This design was run with a modified .lib file in place of the original IHP SG13G2 PDK's. Gate delays, capacitances and power were changed (see the excerpt below), so these are not the results of the original IHP SG13G2. The PDK's .lef, .gds and wire RC files are unchanged.

File: src/rtl/id_ex_latch.sv
// ----------------------------------------------------------------------------
// id_ex_latch
//   ID/EX pipeline register with load-use hazard detection, flush and EX hold.
//   Each clock edge applies exactly one action: flush > ex_hold > hazard > load.
//   Flush, hazard and an empty ID slot all insert a bubble; only a hazard
//   bubble is counted in bubble_cnt, which saturates instead of wrapping.
//
// Ports
//   clk, rst_n           : clock, asynchronous active-low reset
//   flush                : branch/jump redirect from EX, kills the ID instruction
//   ex_hold              : EX busy, freezes the latch
//   id_*                 : decoded instruction fields from ID
//   ex_*                 : registered EX-stage copies of id_*
//   stall_id             : combinational, holds PC and IF/ID this cycle
//   bubble_cnt           : saturating count of load-use bubbles
// ----------------------------------------------------------------------------
module id_ex_latch #(
    parameter int XLEN  = 32,
    parameter int CNT_W = 16
) (
    input  logic             clk,
    input  logic             rst_n,
    input  logic             flush,
    input  logic             ex_hold,
    input  logic             id_valid,
    input  logic [XLEN-1:0]  id_pc,
    input  logic [4:0]       id_rs1,
    input  logic [4:0]       id_rs2,
    input  logic [4:0]       id_rd,
    input  logic [XLEN-1:0]  id_imm,
    input  logic             id_use_imm,
    input  logic             id_reg_we,
    input  logic             id_mem_re,
    input  logic             id_mem_we,
    input  logic [3:0]       id_alu_op,
    input  logic [XLEN-1:0]  id_rs1_data,
    input  logic [XLEN-1:0]  id_rs2_data,
    output logic             ex_valid,
    output logic [XLEN-1:0]  ex_pc,
    output logic [4:0]       ex_rs1,
    output logic [4:0]       ex_rs2,
    output logic [4:0]       ex_rd,
    output logic [XLEN-1:0]  ex_imm,
    output logic             ex_use_imm,
    output logic             ex_reg_we,
    output logic             ex_mem_re,
    output logic             ex_mem_we,
    output logic [3:0]       ex_alu_op,
    output logic [XLEN-1:0]  ex_rs1_data,
    output logic [XLEN-1:0]  ex_rs2_data,
    output logic             stall_id,
    output logic [CNT_W-1:0] bubble_cnt
);

    // All-zero encoding is the bubble: x0 indices never match forwarding.
    typedef struct packed {
        logic            valid;
        logic [XLEN-1:0] pc;
        logic [4:0]      rs1;
        logic [4:0]      rs2;
        logic [4:0]      rd;
        logic [XLEN-1:0] imm;
        logic            use_imm;
        logic            reg_we;
        logic            mem_re;
        logic            mem_we;
        logic [3:0]      alu_op;
        logic [XLEN-1:0] rs1_data;
        logic [XLEN-1:0] rs2_data;
    } ex_t;

    localparam logic [CNT_W-1:0] CNT_ONE = CNT_W'(1);

    function automatic logic [CNT_W-1:0] sat_inc(input logic [CNT_W-1:0] v);
        return (&v) ? v : v + CNT_ONE;
    endfunction

    ex_t              r_ex;
    logic [CNT_W-1:0] r_bubble_cnt;
    ex_t              w_id;
    logic             w_hazard;

    always_comb begin
        w_id          = '0;
        w_id.valid    = 1'b1;
        w_id.pc       = id_pc;
        w_id.rs1      = id_rs1;
        w_id.rs2      = id_rs2;
        w_id.rd       = id_rd;
        w_id.imm      = id_imm;
        w_id.use_imm  = id_use_imm;
        w_id.reg_we   = id_reg_we;
        w_id.mem_re   = id_mem_re;
        w_id.mem_we   = id_mem_we;
        w_id.alu_op   = id_alu_op;
        w_id.rs1_data = id_rs1_data;
        w_id.rs2_data = id_rs2_data;
    end

    // rs2 is irrelevant when operand B comes from the immediate.
    assign w_hazard = id_valid && r_ex.valid && r_ex.mem_re && (r_ex.rd != 5'd0) &&
                      ((r_ex.rd == id_rs1) || (!id_use_imm && (r_ex.rd == id_rs2)));

    // A flush discards the ID instruction, so there is nothing to hold upstream.
    assign stall_id = !flush && (ex_hold || w_hazard);

    // ID -> EX register
    always_ff @(posedge clk or negedge rst_n) begin
        if (!rst_n) begin
            r_ex         <= '0;
            r_bubble_cnt <= '0;
        end else if (flush) begin
            r_ex <= '0;
        end else if (ex_hold) begin
            r_ex <= r_ex;
        end else if (w_hazard) begin
            r_ex         <= '0;
            r_bubble_cnt <= sat_inc(r_bubble_cnt);
        end else begin
            r_ex <= id_valid ? w_id : '0;
        end
    end

    assign ex_valid    = r_ex.valid;
    assign ex_pc       = r_ex.pc;
    assign ex_rs1      = r_ex.rs1;
    assign ex_rs2      = r_ex.rs2;
    assign ex_rd       = r_ex.rd;
    assign ex_imm      = r_ex.imm;
    assign ex_use_imm  = r_ex.use_imm;
    assign ex_reg_we   = r_ex.reg_we;
    assign ex_mem_re   = r_ex.mem_re;
    assign ex_mem_we   = r_ex.mem_we;
    assign ex_alu_op   = r_ex.alu_op;
    assign ex_rs1_data = r_ex.rs1_data;
    assign ex_rs2_data = r_ex.rs2_data;
    assign bubble_cnt  = r_bubble_cnt;

endmodule

File: config.mk
export PLATFORM = ihp-sg13g2
export DESIGN_NAME = id_ex_latch
export DESIGN_NICKNAME = d
export VERILOG_FILES = /design/src/rtl/id_ex_latch.sv
export SDC_FILE = /design/constraint.sdc
export NUM_CORES = 1
export LEC_CHECK = 0
export ABC_AREA = 1
export BUFFER_PORTS_ARGS = -buffer_cell sg13g2_buf_2
export CAP_MARGIN = 20
export CORE_MARGIN = 35
export CORE_UTILIZATION = 32
export DETAILED_ROUTE_END_ITERATION = 16
export HOLD_SLACK_MARGIN = 0.1
export LIB_FILES = /design/modified/sg13g2_stdcell_typ_1p20V_25C.lib
export SYNTH_ARGS = -nofsm -noshare
export SYNTH_HDL_FRONTEND = slang
export SYNTH_SLANG_ARGS = --single-unit
File: constraint.sdc
create_clock -name clk -period 1.3 [get_ports clk]
set_input_delay 0.13 -clock clk [delete_from_list [all_inputs] [get_ports clk]]
set_output_delay 0.13 -clock clk [all_outputs]
set_load 0.02 [all_outputs]
File: ihp-sg13g2_excerpts/config.mk
# From ihp-sg13g2/config.mk (excerpt)
# A value set with ?= is a default, which the design's own settings replace.
export DONT_USE_CELLS += \
sg13g2_lgcp_1 \
sg13g2_sighold \
sg13g2_slgcp_1 \
sg13g2_dfrbp_2
export IO_PLACER_V ?= Metal2
export IO_PLACER_H ?= Metal3
export MIN_ROUTING_LAYER    ?= Metal2
export MAX_ROUTING_LAYER    ?= Metal5
File: ihp-sg13g2_excerpts/tech.lef
# From ihp-sg13g2/lef/sg13g2_tech.lef (excerpt)
LAYER Metal1
  TYPE ROUTING ;
  DIRECTION HORIZONTAL ;
  PITCH 0.42 ;
  WIDTH 0.16 ;
END Metal1
LAYER Metal2
  TYPE ROUTING ;
  DIRECTION VERTICAL ;
  PITCH 0.48 ;
  WIDTH 0.20 ;
END Metal2
LAYER Metal3
  TYPE ROUTING ;
  DIRECTION HORIZONTAL ;
  PITCH 0.42 ;
  WIDTH 0.20 ;
END Metal3
LAYER Metal4
  TYPE ROUTING ;
  DIRECTION VERTICAL ;
  PITCH 0.48 ;
  WIDTH 0.20 ;
END Metal4
LAYER Metal5
  TYPE ROUTING ;
  DIRECTION HORIZONTAL ;
  PITCH 0.42 ;
  WIDTH 0.20 ;
END Metal5
# From ihp-sg13g2/lef/sg13g2_stdcell.lef (excerpt)
SITE CoreSite
  CLASS CORE ;
  SIZE 0.48 BY 3.78 ;
END CoreSite
File: ihp-sg13g2_excerpts/setRC.tcl
# From ihp-sg13g2/setRC.tcl (excerpt)
# Resistance in kohm and capacitance in pF, per um of wire. Final timing uses extracted values instead.
set_layer_rc -layer Metal2 -resistance 2.53519E-03 -capacitance 1.69121E-04
set_layer_rc -layer Metal3 -resistance 1.54329E-03 -capacitance 1.82832E-04
set_layer_rc -layer Metal4 -resistance 6.31424E-04 -capacitance 1.66454E-04
set_layer_rc -layer Metal5 -resistance 6.84051E-04 -capacitance 8.57431E-05
set_wire_rc -signal -resistance 2.07259E-03 -capacitance 1.73072E-04
set_wire_rc -clock -resistance 2.48603E-03 -capacitance 1.44812E-04
File: ihp-sg13g2_excerpts/modified/cells.lib
/* modified .lib (not the original values) */
/* An excerpt, not the whole library; the values are the modified ones that the flow read. Cells:
   for some kinds of gate, the type with the most total area after synthesis (run 1). It also covers
   part of the worst setup path after layout (run 1). Some of that path's arcs have their delay
   table, with only the index points near the path's slews and loads. Where several tables fit an
   arc's edges, the slowest sets its delay; tables that set no delay on this path are left out.
   Further tables are examples, with their first few index points only. Other cells, attributes and
   tables are omitted. */
/* /design/modified/sg13g2_stdcell_typ_1p20V_25C.lib (modified) */
library (sg13g2_stdcell_typ_1p20V_25C) {
  delay_model : table_lookup;
  capacitive_load_unit (1,pf);
  leakage_power_unit : "1pW";
  time_unit : "1ns";
  voltage_unit : "1V";
  nom_voltage : 1.2;
  power_lut_template (POWER_7x7ds1) {
    variable_1 : input_transition_time;
    variable_2 : total_output_net_capacitance;
  }
  lu_table_template (TIMING_DELAY_7x7ds1) {
    variable_1 : input_net_transition;
    variable_2 : total_output_net_capacitance;
  }
  power_lut_template (passive_POWER_7x1ds1) {
    variable_1 : input_transition_time;
  }
  cell (sg13g2_a21oi_1) {
    area : 9.072;
    cell_leakage_power : 45.7908;
    pin (Y) {
      direction : "output";
      function : "!((A1*A2)+B1)";
      max_capacitance : 0.3;
      timing () {
        related_pin : "A1";
        timing_sense : negative_unate;
        timing_type : combinational;
        cell_rise (TIMING_DELAY_7x7ds1) {
          index_1 ("0.0186, 0.0966");
          index_2 ("0.001, 0.0234, 0.039");
          values ( \
            "0.0431574, 0.164407, 0.247237", \
            "0.066836, 0.194269, 0.277489" \
          );
        }
      }
    }
    pin (A1) {
      direction : "input";
      capacitance : 0.00355643;
    }
    pin (A2) {
      direction : "input";
      capacitance : 0.0035984;
    }
    pin (B1) {
      direction : "input";
      capacitance : 0.00339638;
    }
  }
  cell (sg13g2_buf_2) {
    area : 9.072;
    cell_leakage_power : 107.112;
    pin (X) {
      direction : "output";
      function : "A";
      max_capacitance : 0.6;
      timing () {
        related_pin : "A";
        timing_sense : positive_unate;
        timing_type : combinational;
        cell_rise (TIMING_DELAY_7x7ds1) {
          index_1 ("0.0186, 0.0966");
          index_2 ("0.001, 0.0468, 0.078");
          values ( \
            "0.0538256, 0.121154, 0.163168", \
            "0.0897681, 0.158134, 0.200102" \
          );
        }
        cell_fall (TIMING_DELAY_7x7ds1) {
          index_1 ("0.0186, 0.0966, 0.174");
          index_2 ("0.001, 0.0468, 0.078");
          values ( \
            "0.0586058, 0.117665, 0.151398", \
            "0.0934356, 0.153743, 0.187557", \
            "0.116335, 0.178471, 0.212432" \
          );
        }
      }
    }
    pin (A) {
      direction : "input";
      capacitance : 0.00290738;
    }
  }
  cell (sg13g2_dfrbpq_1) {
    area : 48.9888;
    cell_leakage_power : 255.258;
    pin (Q) {
      direction : "output";
      function : "IQ";
      max_capacitance : 0.3;
    }
    pin (CLK) {
      direction : "input";
      capacitance : 0.00290816;
      internal_power () {
        rise_power (passive_POWER_7x1ds1) {
          index_1 ("0.0186, 0.0966");
          values ( \
            "0.0148027, 0.0142851" \
          );
        }
      }
    }
    pin (D) {
      direction : "input";
      capacitance : 0.0014906;
    }
    pin (RESET_B) {
      direction : "input";
      capacitance : 0.00534099;
    }
    ff (IQ,IQN) {
      clear : "RESET_B'";
      clocked_on : "CLK";
      next_state : "D";
    }
  }
  cell (sg13g2_dfrbpq_2) {
    area : 50.8032;
    pin (Q) {
      direction : "output";
      function : "IQ";
      max_capacitance : 0.6;
      timing () {
        related_pin : "CLK";
        timing_sense : non_unate;
        timing_type : rising_edge;
        cell_rise (TIMING_DELAY_7x7ds1) {
          index_1 ("0.0186, 0.0966, 0.174");
          index_2 ("0.001, 0.0468");
          values ( \
            "0.182552, 0.260777", \
            "0.223481, 0.301696", \
            "0.251479, 0.329677" \
          );
        }
      }
    }
    pin (CLK) {
      direction : "input";
      capacitance : 0.00291801;
    }
    pin (D) {
      direction : "input";
      capacitance : 0.00149444;
    }
    pin (RESET_B) {
      direction : "input";
      capacitance : 0.00538726;
    }
    ff (IQ,IQN) {
      clear : "RESET_B'";
      clocked_on : "CLK";
      next_state : "D";
    }
  }
  cell (sg13g2_inv_1) {
    area : 5.4432;
    cell_leakage_power : 50.4026;
    pin (Y) {
      direction : "output";
      function : "!(A)";
      max_capacitance : 0.3;
      timing () {
        related_pin : "A";
        timing_sense : negative_unate;
        timing_type : combinational;
        cell_rise (TIMING_DELAY_7x7ds1) {
          index_1 ("0.0186, 0.0966, 0.174");
          index_2 ("0.001, 0.0234");
          values ( \
            "0.0207703, 0.0857459", \
            "0.0402317, 0.128653", \
            "0.0499539, 0.16264" \
          );
        }
      }
    }
    pin (A) {
      direction : "input";
      capacitance : 0.00263805;
    }
  }
  cell (sg13g2_nand2_1) {
    area : 7.2576;
    cell_leakage_power : 42.2477;
    pin (Y) {
      direction : "output";
      function : "!(A*B)";
      max_capacitance : 0.3;
      timing () {
        related_pin : "A";
        timing_sense : negative_unate;
        timing_type : combinational;
        cell_fall (TIMING_DELAY_7x7ds1) {
          index_1 ("0.0186, 0.0966");
          index_2 ("0.001, 0.0234");
          values ( \
            "0.022612, 0.0931065", \
            "0.0396984, 0.124199" \
          );
        }
      }
      internal_power () {
        related_pin : "B";
        rise_power (POWER_7x7ds1) {
          index_1 ("0.0186, 0.0966");
          index_2 ("0.001, 0.0234, 0.039");
          values ( \
            "0.00281968, 0.00303295, 0.00299727", \
            "0.00259917, 0.00283617, 0.00284369" \
          );
        }
      }
    }
    pin (A) {
      direction : "input";
      capacitance : 0.00277049;
    }
    pin (B) {
      direction : "input";
      capacitance : 0.002859;
    }
  }
  cell (sg13g2_nand4_1) {
    area : 10.8864;
    pin (Y) {
      direction : "output";
      function : "!(A*B*C*D)";
      max_capacitance : 0.3;
      timing () {
        related_pin : "C";
        timing_sense : negative_unate;
        timing_type : combinational;
        cell_fall (TIMING_DELAY_7x7ds1) {
          index_1 ("0.0186, 0.0966");
          index_2 ("0.001, 0.0234, 0.039");
          values ( \
            "0.0593923, 0.192835, 0.284716", \
            "0.07863, 0.215327, 0.30752" \
          );
        }
      }
    }
    pin (A) {
      direction : "input";
      capacitance : 0.00275619;
    }
    pin (B) {
      direction : "input";
      capacitance : 0.00288993;
    }
    pin (C) {
      direction : "input";
      capacitance : 0.00290791;
    }
    pin (D) {
      direction : "input";
      capacitance : 0.00287937;
    }
  }
  cell (sg13g2_nor2_1) {
    area : 7.2576;
    cell_leakage_power : 31.5109;
    pin (Y) {
      direction : "output";
      function : "!(A+B)";
      max_capacitance : 0.3;
      timing () {
        related_pin : "A";
        timing_sense : negative_unate;
        timing_type : combinational;
        cell_rise (TIMING_DELAY_7x7ds1) {
          index_1 ("0.0186, 0.0966");
          index_2 ("0.001, 0.0234, 0.039");
          values ( \
            "0.0322999, 0.133146, 0.202276", \
            "0.0505202, 0.157111, 0.226473" \
          );
        }
      }
    }
    pin (A) {
      direction : "input";
      capacitance : 0.003588;
    }
    pin (B) {
      direction : "input";
      capacitance : 0.00344449;
    }
  }
  cell (sg13g2_o21ai_1) {
    area : 9.072;
    cell_leakage_power : 65.8528;
    pin (Y) {
      direction : "output";
      function : "!((A1+A2)*B1)";
      max_capacitance : 0.3;
      timing () {
        related_pin : "A2";
        timing_sense : negative_unate;
        timing_type : combinational;
        cell_rise (TIMING_DELAY_7x7ds1) {
          index_1 ("0.0186, 0.0966, 0.174");
          index_2 ("0.001, 0.0234");
          values ( \
            "0.0456174, 0.168764", \
            "0.06856, 0.196554", \
            "0.0846628, 0.2237" \
          );
        }
      }
      internal_power () {
        related_pin : "B1";
        rise_power (POWER_7x7ds1) {
          index_1 ("0.0186, 0.0966, 0.174");
          index_2 ("0.001, 0.0234, 0.039");
          values ( \
            "0.00186423, 0.00242956, 0.00242117", \
            "0.00169541, 0.00216974, 0.00221264", \
            "0.00185863, 0.00201051, 0.0021606" \
          );
        }
      }
    }
    pin (A1) {
      direction : "input";
      capacitance : 0.00407958;
    }
    pin (A2) {
      direction : "input";
      capacitance : 0.00404213;
    }
    pin (B1) {
      direction : "input";
      capacitance : 0.00388365;
    }
  }
  cell (sg13g2_xnor2_1) {
    area : 14.5152;
    cell_leakage_power : 159.709;
    pin (Y) {
      direction : "output";
      function : "!(A^B)";
      max_capacitance : 0.3;
      timing () {
        related_pin : "A";
        timing_sense : positive_unate;
        timing_type : combinational;
        when : "B";
        cell_rise (TIMING_DELAY_7x7ds1) {
          index_1 ("0.0186, 0.0966");
          index_2 ("0.001, 0.0234");
          values ( \
            "0.073654, 0.142312", \
            "0.104949, 0.174602" \
          );
        }
      }
    }
    pin (A) {
      direction : "input";
      capacitance : 0.00618397;
    }
    pin (B) {
      direction : "input";
      capacitance : 0.00559714;
    }
  }
}
The following results are with the modified .lib, not the original.
==> The excerpt's cells in the synthesized netlist (run 1) <==
{ "synth_cells_by_type": {"columns": ["cell_type", "count", "total_area_um2"], "rows": [
  ["dfrbpq_1", 168, 8230.1],
  ["o21ai_1", 155, 1406.2],
  ["nand2_1", 166, 1204.8],
  ["inv_1", 160, 870.9],
  ["buf_2", 16, 145.2],
  ["xnor2_1", 9, 130.6],
  ["nor2_1", 15, 108.9],
  ["nand4_1", 6, 65.3],
  ["a21oi_1", 3, 27.2],
  ["types not in the excerpt (13)", 82, 896.3],
  ["all cells", 780, 13085.5]
]} }

==> Worst setup path after layout (run 1), arc by arc <==
Extracted parasitics: loads include the wires, and delays are computed at the effective capacitance, not at the whole load.
{ "layout_launch": {"path_type": "register to output", "launch_clock_arrival_ns": 0.3655} }
{ "layout_arcs": {"columns": ["cell_type", "pins", "edges", "input_wire_delay_ns", "input_slew_ns", "load_pF", "arc_delay_ns"], "rows": [
  ["dfrbpq_2", "CLK->Q", "rise->rise", 0.0000, 0.0281, 0.0228, 0.2247],
  ["xnor2_1", "A->Y", "rise->rise", 0.0002, 0.0633, 0.0062, 0.1076],
  ["nand4_1", "C->Y", "rise->fall", 0.0001, 0.0821, 0.0060, 0.1053],
  ["o21ai_1", "A2->Y", "fall->rise", 0.0001, 0.0784, 0.0070, 0.0970],
  ["nand2_1", "A->Y", "rise->fall", 0.0001, 0.0840, 0.0093, 0.0672],
  ["buf_2", "A->X", "fall->fall", 0.0001, 0.0540, 0.0089, 0.0846],
  ["o21ai_1", "A2->Y", "fall->rise", 0.0001, 0.0263, 0.0038, 0.0632],
  ["buf_2", "A->X", "rise->rise", 0.0000, 0.0572, 0.0325, 0.1176]
]} }
{ "layout_capture": {"arrival_time_ns": 1.2347, "required_ns": 1.1700, "path_slack_ns": -0.0647} }

The following results are with the modified .lib, not the original.
==> results.md, run 1 <==
- Skew-Pair Late Insertion Delay: 0.37 ns
- Initial antenna violation count: 0
- Worst path required time: 1.17 ns
- Metal4 GRT Util: 0.00930
- Worst Path Arrival: 1.23 ns
- Gr ovfl total: 0
- Post-Route WL: 44700 um
- Tap cells: 0
- TritonCTS Buffers: 49
- Max IR drop VDD: 14400 uV
- Total power: 17.4 mW
- Chip Height: 272 um
- Top Ports: 325
- Crit Path Max Fanout: 5
- Syn nets: 936
- Post-Syn Area: 13100 sq um
- LEAKAGE: 838 nW
- Violated checks: max-fanout violations, negative setup slack
- Worst-Margin Slew: 0.237 ns
- Post-Route Skew: 0.00614 ns
- Die ar.: 74100 sq um
- CTS sink cnt: 168
- Worst setup margin: -0.0647 ns
- Detail Route Antenna Nets: 0
- Fraction of layout cells with a size suffix above 1: 0.359
- Post-layout min period: 1.36 ns
- GRT Metal3 Usage: 0.108
- Hold Crit Class: reg -> reg
- Maxcap violations: 0
- Port bufs: 324
- # rows: 52
- Die X: 272 um
- Core area: 39700 sq um
- Number of max-slew violations in the final report: 0
- Crit Path Class: reg -> out
- Final GP Congestion: 0.585
- CTS tree: done
- Post-synthesis register bit count: 168
- CTS Buffer Depth: 3
- Area growth syn-to-layout: 62.9%
- Type of origin of the critical path: register
- Clock slew at reported path FFs: 0.03 ns
- Top cells by area, synth: dfrbpq_1 (63%), o21ai_1 (11%), nand2_1 (9.2%)
- Slew headroom: 0.906
- Setup TNS: -0.0647 ns
- Pin count of the biggest net entering global routing: 17
- Fin. Hold Viols: 0
- Vias in the first global route: 7793
- Yosys cell types: 22
- Diode count: 0
- DR DRC count: 0
- Drt first pass iters: 4
- CTS root buffer: buf_8
- Initial Util: 0.329
- DP Wirelength: 33800 um
- Drt first-iter violations: 411
- Pwr Density: 818 nW/um^2
- Outcome: finished with violations
- Synth Instances: 780
- Area leader, netlist: dfrbpq_1
- GRT busiest layer: Metal2
- GRT Total Usage: 0.0767
- Vias: 7585
- Metal2 GRT Util: 0.200
- Avg WL per Cell: 31.6 um
- First-pass GRT wire length: 62500 um
- Commonest non-fill, non-tap cells in the layout: buf_2 (375), dfrbpq_1 (162), nand2_1 (161), inv_1 (159)
- RSZ-0062 raised after global routing: yes
- Max-fanout violation count: 1
- Mapped Avg Cell Area: 16.8 sq um
- Critical path endpoint category: primary output
- Synth warn: 1
- Fmax: 733 MHz
- Final Cycle Share: 1.05
- Post-synth top flop: dfrbpq_1
- Sequential area share after synthesis: 0.629
- CTS H-tree depth: 5
- Most common cell after layout, fill and taps aside: buf_2
- Vias per std cell: 5.35
- Final Net Count: 1567
- Final setup violation count: 1
- Core Util, Final: 0.537
- Share of the synthesized area in the top cell type: 0.629
[metal layers]
layer	vias to the layer above	part of all wire	routed length [um]
Metal1	3796	-	-
Metal2	3594	0.56	25000
Metal3	195	0.39	17500
Metal4	0	0.048	2150
Metal5	-	0	0
[power by group]
group          internal, mW  total, mW  switching, mW
Combinational         0.748       1.30          0.557
Sequential             9.66       9.72         0.0632
Clock                  4.60       6.42           1.82
Total                  15.0       17.4           2.44
[flip-flops by register name, indices dropped and copies added, names as in the netlist]
register and count:
ex_imm 32, ex_pc 32, ex_rs1_data 32, ex_rs2_data 32, bubble_cnt 16, ex_rd 5
ex_rs1 5, ex_rs2 5, ex_alu_op 4, ex_mem_re 1, ex_mem_we 1, ex_reg_we 1
ex_use_imm 1, ex_valid 1
[cell type report]
class                   count  area, sq um
multi-input cells         415         3670
fillers                  2066        18400
flip-flops and latches    168         8240
inverters                 160          873
clock buffers              57         1580
repair buffers            617         6960
[synth_stat cells, types with 2 or more instances]
library cell	n
dfrbpq_1	168
nand2_1	166
inv_1	160
o21ai_1	155
nand2_2	27
buf_1	17
buf_2	16
nor2_1	15
nand3_1	13
xnor2_1	9
nand4_1	6
nand3b_1	5
xor2_1	5
nor2b_1	4
a21oi_1	3
nor2b_2	3
buf_8	2
nor3_1	2
[cells by family (layout without fill, tap and decap cells)]
kind of cell | after synthesis | after routing | share of synthesized area
AO/OA/AOI/OAI | 158 | 158 | 0.110
XOR/XNOR | 14 | 14 | 0.0155
buffers and inverters | 197 | 834 | 0.0953
flip-flops | 168 | 168 | 0.629
AND/OR/NAND/NOR | 243 | 243 | 0.151
[metrics by stage]
step | instance area, sq um | setup slack [ns] | hold WS (ns) | cells
floorplan | 13100 | 0.0250 | 0.218 | 780
global placement | 16700 | 0.0447 | 0.277 | 1176
detailed placement | 16700 | 0.00244 | 0.280 | 1177
CTS | 21000 | -0.0414 | 0.253 | 1413
global route | 21300 | -0.177 | 0.257 | 1417
finish | 21300 | -0.0647 | 0.285 | 1417
[critical path, stage by stage, from the launching register on]
cell      delay [ns]
dfrbpq_2        0.22
xnor2_1         0.11
nand4_1         0.11
o21ai_1         0.10
nand2_1         0.07
buf_2           0.08
o21ai_1         0.06
buf_2           0.12
[what timing repair did]
| item | CTS | global route |
|---|---|---|
| setup buffers | 24 | 9 |
| setup endpoints to repair | 5 | 149 |
| pin swaps | 8 | 27 |
| hold endpoints to repair | 161 | 0 |
| hold buffers | 155 | 0 |
| resized for setup | 10 | 56 |
[worst paths after layout]
| check | from | end | slack (ns) | cells past startpoint |
|---|---|---|---|---|
| setup / recovery | ex_rd[3] | stall_id | -0.06 | 7 |
| min in group asynchronous | rst_n | ex_rs1_data[21] | 0.38 | 2 |
| setup reg to reg | ex_rd[3] | bubble_cnt[14] | 0.01 | 13 |
| hold reg to reg | ex_alu_op[1] | ex_alu_op[1] | 0.28 | 2 |
| max in group asynchronous | rst_n | ex_rs1_data[24] | 0.44 | 4 |
| hold / removal | ex_alu_op[1] | ex_alu_op[1] | 0.28 | 2 |
Note: power is estimated with default switching activity, not from simulation.
==> inputs of run 2 (changes only) <==
--- a/config.mk
+++ b/config.mk
@@ -9,10 +9,13 @@
 export BUFFER_PORTS_ARGS = -buffer_cell sg13g2_buf_2
 export CAP_MARGIN = 20
 export CORE_MARGIN = 35
-export CORE_UTILIZATION = 32
+export CORE_UTILIZATION = 50
+export CTS_BUF_LIST = sg13g2_buf_4 sg13g2_buf_8
 export DETAILED_ROUTE_END_ITERATION = 16
+export GPL_TIMING_DRIVEN = 1
 export HOLD_SLACK_MARGIN = 0.1
 export LIB_FILES = /design/modified/sg13g2_stdcell_typ_1p20V_25C.lib
+export PLACE_DENSITY = 0.83
 export SYNTH_ARGS = -nofsm -noshare
 export SYNTH_HDL_FRONTEND = slang
 export SYNTH_SLANG_ARGS = --single-unit
The following results are with the modified .lib, not the original.
==> run 2 against run 1 <==
Compared with the run above: the flow still finishes with violations (max-fanout violations, negative setup slack); power is 7.9% lower; worst setup slack improved by 0.031 ns; register-to-register slack got worse by 0.04 ns; clock-buffer cell count is 8 lower; hold slack worse by 0.14 ns; critical endpoint is now ex_pc[20].
==> results.md, run 2 (synthesized netlist as in run 1, its figures left out) <==
- Violated checks: max-fanout violations, negative setup slack
- Final Net Count: 1556
- Crit path largest cell delay: 0.23 ns
- Gr ovfl total: 0
- Worst-Margin Slew: 0.246 ns
- Number of max-slew violations in the final report: 0
- Worst path required time: 1.45 ns
- Die X: 232 um
- CTS Buffer Depth: 3
- GRT Total Usage: 0.114
- CTS root buffer: buf_8
- Vias in the first global route: 7702
- Fin. Hold Viols: 0
- Vias per std cell: 5.81
- Metal2 wire length: 26000 um
- Crit Path Max Fanout: 8
- Hold Crit Class: in -> reg
- DP Wirelength: 32600 um
- Top Ports: 325
- Fraction of layout cells with a size suffix above 1: 0.334
- Most common cell after layout, fill and taps aside: buf_2
- Post-Route Skew: 0.00934 ns
- Placed insts: 1173
- Core area: 25600 sq um
- Worst Path Arrival: 1.48 ns
- Outcome: finished with violations
- Clock Power Share: 0.314
- Final std cells w/o fill: 1406
- Chip Height: 232 um
- Final GP Congestion: 0.610
- # rows: 42
- Core Util, Final: 0.809
- Worst setup margin: -0.0334 ns
- Clock slew at reported path FFs: 0.03 ns
- Max IR drop VDD: 14900 uV
- Dpl ws: 0.0407 ns
- Initial antenna violation count: 1
- Total internal power: 13.8 mW
- Sw Pwr: 2.30 mW
- Post-layout min period: 1.33 ns
- Final worst hold slack: 0.149 ns
- Avg WL per Cell: 34.2 um
- Sw frac: 0.143
- CTS sink cnt: 168
- Pin count of the biggest net entering global routing: 17
- RSZ-0062 raised after global routing: yes
- First-pass GRT wire length: 67000 um
- Commonest non-fill, non-tap cells in the layout: buf_2 (341), inv_1 (166), nand2_1 (162), dfrbpq_1 (161), o21ai_1 (155)
- Port bufs: 324
- Detail Route Antenna Nets: 0
- DR DRC count: 0
- Final setup violation count: 34
- Slew headroom: 0.902
- Total power: 16.1 mW
- Worst path bufs/invs: 4
- Tap cells: 0
- Fmax: 750 MHz
- Metal4 Routed Length: 4460 um
- Drt first pass iters: 4
- CTS tree: done
- Comb power frac: 0.081
- CTS H-tree depth: 5
- Crit path max-delay family: buffers and inverters
- Critical path endpoint category: register
- LEAKAGE: 315 nW
- Critical-path cell list: xor2_1 > nor2_1 > nand4_1 > o21ai_1 > nand2_1 > buf_1 > nand3_1 > buf_8 > buf_8 > buf_4 > o21ai_1
- Crit Path Class: reg -> reg
- Pwr Density: 776 nW/um^2
- Skew-Pair Late Insertion Delay: 0.30 ns
- Post-Route WL: 48100 um
- Die ar.: 53700 sq um
- Type of origin of the critical path: register
- Max-fanout violation count: 1
- TritonCTS Buffers: 49
- Drt first-iter violations: 674
- Flop pwr share: 0.605
- Area growth syn-to-layout: 58.3%
- Routed wl Metal3: 17700 um
- Initial Util: 0.511
- Slowest cell on the critical path: dfrbpq_2
- Maxcap violations: 0
- Vias: 8166
- Diode count: 0
- Final Cycle Share: 1.03
## run 2: changes by cell type in the layout (fill, tap and decap cells not counted), moves of 2 or more
cell | before | now
buf_4 | 15 | 13
buf_1 | 63 | 84
buf_16 | 17 | 0
inv_1 | 159 | 166
buf_2 | 375 | 341
buf_8 | 49 | 63
## run 2: through the flow
| step | area (sq um) | TNS, ns |
|---|---|---|
| 6_report | 20700 | -0.451 |
| 5_1_grt | 20700 | -9.84 |
| 4_1_cts | 20500 | -0.0191 |
| 3_5_place_dp | 16700 | 0 |
| 3_3_place_gp | 16700 | 0 |
| 2_1_floorplan | 13100 | 0 |
## run 2: power groups by stage
| stage | Clock, mW | Combinational, mW | Sequential, mW |
|---|---|---|---|
| finish | 5.05 | 1.30 | 9.73 |
| global route | 5.31 | 1.37 | 9.73 |
| CTS | 5.02 | 1.25 | 9.72 |
| detailed placement | 0 | 0.886 | 9.79 |
| global placement | 0 | 0.870 | 9.79 |
| floorplan | 0 | 0.215 | 9.89 |
## run 2: area by class of cell
cell class | instances | area, sq um
Sequential cell | 168 | 8240
Clock buffer | 49 | 1160
Timing Repair Buffer | 606 | 6740
Inverter | 160 | 878
Fill cell | 844 | 4890
Clock inverter | 8 | 43.5
Multi-Input combinational cell | 415 | 3660
## run 2: timing repair
action | 4_1_cts | 5_1_grt
setup buffers | 13 | 14
endpoints found under the setup margin | 1 | 134
gates resized for setup | 7 | 41
hold buffers | 154 | 0
hold endpoints to repair | 154 | 0
pin swaps | 5 | 15
cloned | 0 | 0
## run 2: worst paths after layout
check,slack (ns),from,depth (start not counted),end
setup / recovery,-0.03,ex_rd[2],11,ex_pc[20]
hold / removal,0.15,id_valid,4,ex_rd[4]
setup reg to reg,-0.03,ex_rd[2],11,ex_pc[20]
hold reg to reg,0.28,ex_pc[28],2,ex_pc[28]
max in group asynchronous,0.69,rst_n,3,ex_pc[27]
min in group asynchronous,0.22,rst_n,2,ex_imm[6]
## run 2: worst reg2reg max path, delay by kind of cell (launching register included)
| kind | cells | stage delay (ns) |
|---|---|---|
| xor gates and xnor gates | 1 | 0.13 |
| DFF | 1 | 0.23 |
| buffers and inverters | 4 | 0.41 |
| and+or+nand+nor | 4 | 0.27 |
| AOI/OAI and AO/OA | 2 | 0.15 |
## run 2: routing by layer
layer | vias to the layer above | share of wire | GRT usage
Metal5 | - | 0.0014 | 0
Metal3 | 482 | 0.37 | 0.147
Metal1 | 3785 | - | -
Metal2 | 3888 | 0.54 | 0.315
Metal4 | 11 | 0.093 | 0.0133
==> inputs of run 3 (changes only) <==
--- a/config.mk
+++ b/config.mk
@@ -9,13 +9,13 @@
 export BUFFER_PORTS_ARGS = -buffer_cell sg13g2_buf_2
 export CAP_MARGIN = 20
 export CORE_MARGIN = 35
-export CORE_UTILIZATION = 50
-export CTS_BUF_LIST = sg13g2_buf_4 sg13g2_buf_8
+export CORE_UTILIZATION = 49
+export CTS_BUF_LIST = sg13g2_buf_16
 export DETAILED_ROUTE_END_ITERATION = 16
 export GPL_TIMING_DRIVEN = 1
 export HOLD_SLACK_MARGIN = 0.1
 export LIB_FILES = /design/modified/sg13g2_stdcell_typ_1p20V_25C.lib
-export PLACE_DENSITY = 0.83
+export PLACE_DENSITY = 0.82
 export SYNTH_ARGS = -nofsm -noshare
 export SYNTH_HDL_FRONTEND = slang
 export SYNTH_SLANG_ARGS = --single-unit
The following results are with the modified .lib, not the original.
==> run 3 against run 2 <==
Compared with the run above: non-clock buffer count grew 14; die area grew 1.4%; hold slack improved by 0.0096 ns; sequential share of layout area down 2.6 points; the run still ends with max-fanout violations, negative setup slack unresolved; final cell count rose by 1.0%; critical path type unchanged; power increased by 25%; clock-buffer cell count did not move; highest routed layer unchanged.
==> results.md, run 3 (synthesized netlist as in run 1, its figures left out) <==
- DP Wirelength: 32400 um
- Post-route cell area: 22200 sq um
- DR DRC count: 0
- Slew headroom: 0.900
- Final std cells w/o fill: 1420
- Final setup violation count: 16
- CTS tree: done
- Post-layout min period: 1.35 ns
- Final Net Count: 1570
- Metal4 Routed Length: 6250 um
- Initial Util: 0.505
- Placed insts: 1178
- Post-Route WL: 52900 um
- Metal2 wire length: 27700 um
- Tap cells: 0
- Maxcap violations: 0
- Critical path endpoint category: register
- Port bufs: 324
- Pin count of the biggest net entering global routing: 17
- Area growth syn-to-layout: 69.3%
- Core area: 25900 sq um
- Worst Path Arrival: 1.51 ns
- Core Util, Final: 0.855
- Outcome: finished with violations
- Fraction of layout cells with a size suffix above 1: 0.327
- Drt first pass iters: 4
- R2R depth: 12
- Type of origin of the critical path: register
- Pwr Density: 904 nW/um^2
- Crit Path Class: reg -> reg
- Violated checks: max-fanout violations, negative setup slack
- Vias: 8552
- Worst setup path endpoint: bubble_cnt[0]
- Routed wl Metal3: 18900 um
- Die ar.: 54500 sq um
- Dpl ws: -0.0647 ns
- Fin. Hold Viols: 0
- Diode count: 0
- Worst-Margin Slew: 0.250 ns
- Vias in the first global route: 8038
- RSZ-0062 raised after global routing: yes
- Critical Path Start: bubble_cnt[2]
- Top Ports: 325
- # rows: 42
- CTS root buffer: buf_16
- FF-to-FF End: bubble_cnt[0]
- First-pass GRT wire length: 70700 um
- Final worst hold slack: 0.159 ns
- Vias per std cell: 6.02
- RR Startpoint: bubble_cnt[2]
- CTS H-tree depth: 5
- GRT Total Usage: 0.119
- Gr ovfl total: 0
- Fmax: 742 MHz
- Commonest non-fill, non-tap cells in the layout: buf_2 (336), inv_1 (166), dfrbpq_1 (162), nand2_1 (159), o21ai_1 (155)
- Chip Height: 233 um
- Filler Cells Inserted: 708
- Final GP Congestion: 0.592
- Most common cell after layout, fill and taps aside: buf_2
- Max IR drop VDD: 20400 uV
- Drt first-iter violations: 590
- Hold Crit Class: in -> reg
- Post-Route Skew: 0.00554 ns
- Detail Route Antenna Nets: 0
- Worst path required time: 1.46 ns
- Number of max-slew violations in the final report: 0
- Setup TNS: -0.421 ns
- Die X: 233 um
- Final Cycle Share: 1.04
- Skew-Pair Late Insertion Delay: 0.29 ns
- Placed Area: 16700 sq um
- CTS Buffer Depth: 3
- Avg WL per Cell: 37.2 um
- Worst setup margin: -0.0479 ns
- Initial antenna violation count: 0
- Register-to-register setup slack: -0.05 ns
- TritonCTS Buffers: 49
- Max-fanout violation count: 1
- Clock slew at reported path FFs: 0.02 ns
- CTS sink cnt: 168
- Total power: 20.0 mW
- LEAKAGE: 301 nW
- Crit Path Max Fanout: 7
run 3: cell count changes in the layout (fill, tap and decap cells not counted), sizes merged:
cell         previous run  this run
dlygate4sd2             0         3
buf                   501       516
dlygate4sd3           154       150
run 3: what timing repair did:
action / 4_1_cts / 5_1_grt
hold endpoints to repair: 153 / 0
setup endpoints to repair: 63 / 145
setup buffers: 5 / 30
resized for setup: 6 / 67
pin swaps: 2 / 27
hold buffers: 153 / 0
run 3: worst min path at each step:
stage / endpoint / slack (ns) / startpoint / cells after the start
finish: bubble_cnt[14] / 0.16 / id_valid / 6
global route: ex_pc[14] / 0.15 / id_valid / 4
CTS: bubble_cnt[14] / 0.14 / id_valid / 6
detailed placement: ex_imm[7] / 0.28 / ex_imm[7] / 2
global placement: ex_rs1_data[11] / 0.28 / ex_rs1_data[11] / 2
floorplan: ex_rd[3] / 0.22 / id_rd[3] / 2
run 3: where the power goes:
group	internal, mW	switching (mW)
Sequential	9.67	0.0752
Combinational	0.758	0.609
Clock	6.68	2.24
run 3: worst max-delay path, cell delays in order (launching register included):
cell	delay, ns
dfrbpq_1	0.21
nand3_1	0.14
nor2b_2	0.07
nand4_1	0.11
nor2b_2	0.07
nand4_1	0.14
nor2b_2	0.07
nand4_1	0.11
buf_4	0.13
buf_1	0.07
nand3_1	0.04
nand2_2	0.04
inv_2	0.03
run 3: area by class of cell:
type                       count  area, sq um  share of cell area
clock buffer                  49         2220               0.100
timing repair buffer         620         7120               0.322
multi-input combinational    415         3650               0.165
sequential                   168         8240               0.372
inverter                     160          875              0.0395
clock inverter                 8         43.5             0.00197
run 3: routing by layer:
| layer | GRT usage | share of wire | up-vias |
|---|---|---|---|
| Metal5 | 0 | 0.00030 | - |
| Metal4 | 0.0266 | 0.12 | 4 |
| Metal3 | 0.150 | 0.36 | 590 |
| Metal2 | 0.319 | 0.52 | 4151 |
| Metal1 | - | - | 3807 |
